### src/rtl/vram_arbiter.sv
// Single-port VRAM arbiter: VGA scanout reads have priority, and a waiting CPU
// request is guaranteed a slot after MAX_VGA_RUN consecutive VGA grants.
module vram_arbiter #(
  parameter int ADDR_W      = 11,
  parameter int DATA_W      = 8,
  parameter int MAX_VGA_RUN = 4
) (
  input  logic              CLOCK_50,
  input  logic              reset,
  input  logic              cpu_req,
  input  logic              cpu_we,
  input  logic [ADDR_W-1:0] cpu_addr,
  input  logic [DATA_W-1:0] cpu_wdata,
  output logic              cpu_ack,
  output logic              cpu_rvalid,
  output logic [DATA_W-1:0] cpu_rdata,
  input  logic              vga_req,
  input  logic [ADDR_W-1:0] vga_addr,
  output logic              vga_ack,
  output logic              vga_rvalid,
  output logic [DATA_W-1:0] vga_rdata,
  output logic              ram_en,
  output logic              ram_we,
  output logic [ADDR_W-1:0] ram_addr,
  output logic [DATA_W-1:0] ram_wdata,
  input  logic [DATA_W-1:0] ram_rdata
);

  localparam int CNT_W = $clog2(MAX_VGA_RUN + 1);
  localparam logic [CNT_W-1:0] RUN_MAX = CNT_W'(MAX_VGA_RUN);

  typedef enum logic [1:0] {
    IDLE,
    GNT_VGA,
    GNT_CPU
  } state_t;

  state_t           state;
  logic [CNT_W-1:0] run_cnt;
  logic             cap_cpu;
  logic             cap_vga;
  logic             grant_vga;
  logic             grant_cpu;

  // VGA wins unless the CPU has already been passed over MAX_VGA_RUN times.
  assign grant_vga = vga_req && !(cpu_req && (run_cnt == RUN_MAX));
  assign grant_cpu = !grant_vga && cpu_req;

  // NOTE: every register below uses non-blocking assignment so all state and
  // outputs update together on the edge, independent of statement order.
  always_ff @(posedge CLOCK_50) begin
    if (reset) begin
      state      <= IDLE;
      run_cnt    <= '0;
      cap_cpu    <= 1'b0;
      cap_vga    <= 1'b0;
      cpu_ack    <= 1'b0;
      cpu_rvalid <= 1'b0;
      cpu_rdata  <= '0;
      vga_ack    <= 1'b0;
      vga_rvalid <= 1'b0;
      vga_rdata  <= '0;
      ram_en     <= 1'b0;
      ram_we     <= 1'b0;
      ram_addr   <= '0;
      ram_wdata  <= '0;
    end else begin
      cpu_ack    <= 1'b0;
      vga_ack    <= 1'b0;
      cpu_rvalid <= 1'b0;
      vga_rvalid <= 1'b0;
      ram_en     <= 1'b0;
      ram_we     <= 1'b0;
      cap_cpu    <= 1'b0;
      cap_vga    <= 1'b0;

      // Read data from the previous grant is on ram_rdata this cycle.
      if (cap_cpu) begin
        cpu_rdata  <= ram_rdata;
        cpu_rvalid <= 1'b1;
      end
      if (cap_vga) begin
        vga_rdata  <= ram_rdata;
        vga_rvalid <= 1'b1;
      end

      case (state)
        IDLE: begin
          if (grant_vga) begin
            state    <= GNT_VGA;
            vga_ack  <= 1'b1;
            ram_en   <= 1'b1;
            ram_addr <= vga_addr;
          end else if (grant_cpu) begin
            state     <= GNT_CPU;
            cpu_ack   <= 1'b1;
            ram_en    <= 1'b1;
            ram_we    <= cpu_we;
            ram_addr  <= cpu_addr;
            ram_wdata <= cpu_wdata;
          end
        end
        GNT_VGA: begin
          state   <= IDLE;
          cap_vga <= 1'b1;
        end
        GNT_CPU: begin
          state   <= IDLE;
          cap_cpu <= !ram_we;
        end
        default: state <= IDLE;
      endcase

      if (!cpu_req) begin
        run_cnt <= '0;
      end else if (state == IDLE && grant_cpu) begin
        run_cnt <= '0;
      end else if (state == IDLE && grant_vga && run_cnt != RUN_MAX) begin
        run_cnt <= run_cnt + CNT_W'(1);
      end
    end
  end

endmodule

### config.mk
export PLATFORM = ihp-sg13g2
export DESIGN_NAME = vram_arbiter
export DESIGN_NICKNAME = d
export VERILOG_FILES = /design/src/rtl/vram_arbiter.sv
export SDC_FILE = /design/constraint.sdc
export NUM_CORES = 1
export LEC_CHECK = 0
export ABC_AREA = 1
export BUFFER_PORTS_ARGS = -buffer_cell sg13g2_buf_4
export CAP_MARGIN = 20
export CORE_MARGIN = 20
export CORE_UTILIZATION = 46
export CTS_CLUSTER_DIAMETER = 80
export DETAILED_ROUTE_END_ITERATION = 16
export GPL_ROUTABILITY_DRIVEN = 0
export PLACE_DENSITY = 0.78
export REMOVE_ABC_BUFFERS = 1
export SYNTH_ARGS = -nofsm -noshare
export SYNTH_HDL_FRONTEND = slang
export SYNTH_SLANG_ARGS = --single-unit
export TNS_END_PERCENT = 20
### constraint.sdc
create_clock -name CLOCK_50 -period 1.1 [get_ports CLOCK_50]
set_clock_uncertainty 0.15 [all_clocks]
set_input_delay 0.055 -clock CLOCK_50 [delete_from_list [all_inputs] [get_ports CLOCK_50]]
set_output_delay 0.055 -clock CLOCK_50 [all_outputs]
set_load 0.01 [all_outputs]
Yosys cells after proc, flatten, opt, wreduce, memory -nomap -nowiden
Index checks and enable logic that the tools add are counted.

Bits in registers: 48. Output and inout bits: 41. Logic and storage cells: 53.

$add $sub $neg: 1. Equality and inequality tests: 4. Mux-type cells: 10. Bitwise operators: 5. Reduce and logical (&&, ||, !) cells: 18.

Operator list (number): $mux 11 (2); $mux 1 (8); $logic_and 1x1->1 (6); $reduce_or 3->1 (2); $not 1->1 (5); $reduce_or 2->1 (2); $reduce_or 4->1 (1); $add 3x1->3 const B (1); $eq 3x3->1 const B (1); $logic_not 1->1 (3); $ne 3x3->1 const B (1); $reduce_and 3->1 (1); $eq 2x1->1 const B (1); $eq 2x2->1 const B (1); $logic_not 2->1 (1); $reduce_and 2->1 (1); $reduce_bool 2->1 (1).

Logic depth before layout (Yosys ltp)
Word-level depth: 8. Depth in mapped cells: 8.

Worst setup path after synthesis
No wires, ideal clock.

Path kind: register to register. From: reg run_cnt[0]. To: reg run_cnt[1]. Setup time: 0.126 ns. Data arrival time: 0.725 ns. Required time: 0.824 ns. Path slack: 0.099 ns. Cell stages (with the launch flop): 8. Period minus slack after synthesis: 1.001 ns. Cells stage by stage: dfrbpq_1 > nor2_2 > nand2_1 > nand2_2 > nand2_2 > buf_8 > nand3_1 > a21oi_1.

Cells in the longest elaborated chain, start to end: 8. Elaborated cells on any way between the ends: 12.

RTL lines: start: declaration (RTL line 39) `logic [CNT_W-1:0] run_cnt;`; start signal: assignment (RTL line 119) `run_cnt <= run_cnt + CNT_W'(1);`; $eq 3x3->1 (RTL line 46) `assign grant_vga = vga_req && !(cpu_req && (run_cnt == RUN_MAX));`; $logic_and 1x1->1 (RTL line 46); $logic_not 1->1 (RTL line 46); $logic_and 1x1->1 (RTL line 46); $logic_not 1->1 (RTL line 47) `assign grant_cpu = !grant_vga && cpu_req;`; $logic_and 1x1->1 (RTL line 47); $logic_and 1x1->1 (RTL line 116) `end else if (state == IDLE && grant_cpu) begin`; $reduce_or 3->1 (no line).

Parallel ways exist; a longest one is shown, timed or not. A chain may end at the register's enable or synchronous reset.

Worst setup path after layout
From: in cpu_req. To: reg ram_addr[9].

Cells in the longest elaborated chain, start to end: 7. Elaborated cells on any way between the ends: 8.

RTL lines: start: declaration (RTL line 10) `input logic cpu_req,`; $logic_and 1x1->1 (RTL line 46); $logic_not 1->1 (RTL line 46); $logic_and 1x1->1 (RTL line 46); $logic_not 1->1 (RTL line 47); $logic_and 1x1->1 (RTL line 47); $reduce_bool 2->1 (no line); $reduce_and 2->1 (no line); end signal: assignment (RTL line 93) `ram_addr <= vga_addr;`; end signal: assignment (RTL line 99) `ram_addr <= cpu_addr;`; end: declaration (RTL line 24) `output logic [ADDR_W-1:0] ram_addr,`.

Parallel ways exist; a longest one is shown, timed or not.

==> results by group <==
Synthesis
  • Mean Syn Cell Area: 16.7 um2
  • Ys Warns: 1
  • Sequential-to-total area share from yosys stat: 0.582
  • Post-Synthesis Cells: 242
  • Unique masters post-synth: 21
  • Netlist Area Pre-Place: 4040 um2
  • Register bit count reported by yosys: 48

Global routing
  • Wire length of the first global-routing pass: 15100 um
  • Gr ovfl total: 0
  • Initial antenna violation count: 0
  • GRT Total Usage: 0.0764
  • Vias in the first global route: 2273
  • Largest net degree at the start of global routing: 9

Die
  • Core box area: 8450 um2
  • Die footprint: 17900 um2
  • # rows: 24
  • Well Taps: 0
  • Initial Utilization: 0.479
  • IO Pins: 84
  • Die height: 134 um
  • Die extent in x: 134 um

Pwr
  • Power share of the combinational group: 0.150
  • Psw: 613 uW
  • Static Leak: 174 nW
  • Tot Pwr: 3.71 mW
  • PD cells: 565 nW/um2
  • Flop pwr share: 0.673
  • Cell Int Power: 3.10 mW
  • Sw Share: 0.165
  • Peak supply drop: 4270 uV
  • Clock share of power: 0.177

Worst setup path
  • R2R Setup Slk: 0.04 ns
  • Critical Path Sink Type: flop
  • Crit Reg-Reg Startpoint: run_cnt[0]
  • Worst EP required: 1.07 ns
  • CP Launch Point: cpu_req
  • Worst R2R Path Depth: 8
  • Critical path type: in2reg
  • Critical path arrival: 1.07 ns
  • Startpoint types: input pin
  • Reg2reg end: ram_addr[3]
  • Critical Path Sink: ram_addr[9]
  • Worst-path fanout max: 7

Timing
  • Worst slew pin tran: 0.170 ns
  • Fin crit period: 1.10 ns
  • Hold Vio Cnt, Final: 0
  • Fmax: 913 MHz
  • Unrepaired setup endpoints after global routing: yes
  • Final Max Slew Viols: 0
  • Final setup viols: 0
  • Fin crit share: 0.996
  • Max-slew headroom: 0.932
  • Max-fanout violation count: 0
  • Setup TNS: 0 ns

Finish
  • # diodes: 0
  • Area grow syn2layout: 62.3%
  • Final instance area: 6560 um2
  • Post-route non-filler standard cell count: 437
  • Nets: 482
  • Share of cells above drive strength 1: 0.300

Clock tree
  • H-tree depth: 3
  • Reg clk slew, reported paths: 0.05 ns
  • Max Root-Sink Buffers: 2
  • CTS buffer count: 9
  • Worst-Skew Late Latency: 0.23 ns
  • Sink Count: 48
  • CTS tree: built
  • Root Driver: buf_4

Place
  • Number of buffers inserted by port buffering: 83
  • Placed Instances: 384
  • Hpwl dp: 7090 um
  • Post-DP Area: 5670 um2

Route
  • Avg WL per Cell: 22.2 um
  • Metal2 Wirelength: 5670 um
  • Via count: 2148
  • Detailed-route vias per instance: 4.92
  • Total routed wirelength: 9710 um
  • Drt pass-1 iters: 4
  • 1st-iter DRT viols: 89
  • Post-DRT Antenna Nets: 0
  • DRC viols: 0
  • WL Metal4: 586 um
  • Metal3 wire length: 3450 um

Status
  • Status: finished clean

Worst hold path
  • HP Class: reg2reg

Flow run
  • Max_cap viols: 0
==> cell usage in the layout (no fill, tap or decap), types with 10 or more instances in the layout <==
cell and instances:
nor2b_1 15, nand3_1 21, nor2b_2 10, dlygate4sd3_1 42, tiehi 48, nand2_1 29
o21ai_1 17, dfrbpq_1 48, a21oi_1 37, nand2_2 11, inv_1 22, buf_4 99
buf_1 15
==> cell type report <==
cell class                 count  area, um2
inverter                      24        134
timing repair buffer         153       2170
tie                           48        348
sequential                    48       2350
fill                         361       1890
multi-input combinational    155       1420
clock buffer                   9        131
==> power by group through the flow <==
| stage | Combinational (mW) | Sequential (mW) | Clock [mW] |
|---|---|---|---|
| floorplan | 0.166 | 2.54 | 0 |
| global placement | 0.433 | 2.52 | 0 |
| detailed placement | 0.440 | 2.53 | 0 |
| CTS | 0.537 | 2.50 | 0.681 |
| global route | 0.604 | 2.50 | 0.739 |
| finish | 0.555 | 2.50 | 0.658 |
==> state kept, by name, indices dropped and copies added (netlist names), 2 cells and up <==
| signal | cells |
|---|---|
| ram_addr | 11 |
| cpu_rdata | 8 |
| ram_wdata | 8 |
| vga_rdata | 8 |
| run_cnt | 3 |
| state | 2 |
==> repair_timing <==
item                                   4_1_cts  5_1_grt
setup buffers                                0        2
hold buffers                                42        0
setup endpoints to repair                    0       19
endpoints found under the hold margin       45        0
gates resized for setup                      0       15
==> cells in the mapped netlist, drive strengths merged <==
cell / n / share of area
a21oi: 37 / 0.083
and2: 1 / 0.0022
buf: 14 / 0.032
dfrbpq: 48 / 0.58
inv: 24 / 0.033
nand2: 40 / 0.082
nand3: 21 / 0.047
nor2: 7 / 0.015
nor2b: 25 / 0.064
nor3: 4 / 0.0090
o21ai: 17 / 0.038
tiehi: 1 / 0.0018
xnor2: 2 / 0.0072
xor2: 1 / 0.0036
==> kinds of logic after synthesis <==
family,Yosys count,synth area share
simple gates,98,0.219
compound gates,54,0.121
flops,48,0.582
buf+inv,38,0.0651
xor+xnor,3,0.0108
other cells,1,0.00180
==> per-stage QoR <==
step                setup slack (ns)  hold slack (ns)   util
global route                 -0.0123            0.145  0.776
detailed placement            0.0349           0.0661  0.672
floorplan                     -0.140          -0.0423      -
finish                       0.00434            0.118  0.776
global placement              0.0699           0.0618  0.672
CTS                           0.0163            0.123  0.768
==> layer usage <==
metal / GRT usage / vias up / share of wire
Metal4: 0.00725 / 0 / 0.060
Metal2: 0.219 / 907 / 0.58
Metal5: 0 / - / 0
Metal3: 0.0975 / 77 / 0.36
Metal1: - / 1164 / -
==> critical path, stage by stage <==
cell and delay (ns):
dlygate4sd3_1 0.36, buf_4 0.09, nand3_1 0.07, nand2_2 0.14
buf_8 0.13, nand2_2 0.03, nand2_1 0.06, nor2b_1 0.09
nor2b_2 0.04
==> how the worst min path moves through the flow <==
stage | start | end | slack [ns] | depth (start not counted)
floorplan | reset | ram_wdata[0] | -0.04 | 1
CTS | ram_we | cap_cpu | 0.12 | 1
global route | ram_we | cap_cpu | 0.14 | 1
detailed placement | cpu_we | ram_we | 0.07 | 2
global placement | cpu_we | ram_we | 0.06 | 2
finish | ram_we | cap_cpu | 0.12 | 1
(Power assumes the default switching activity.)
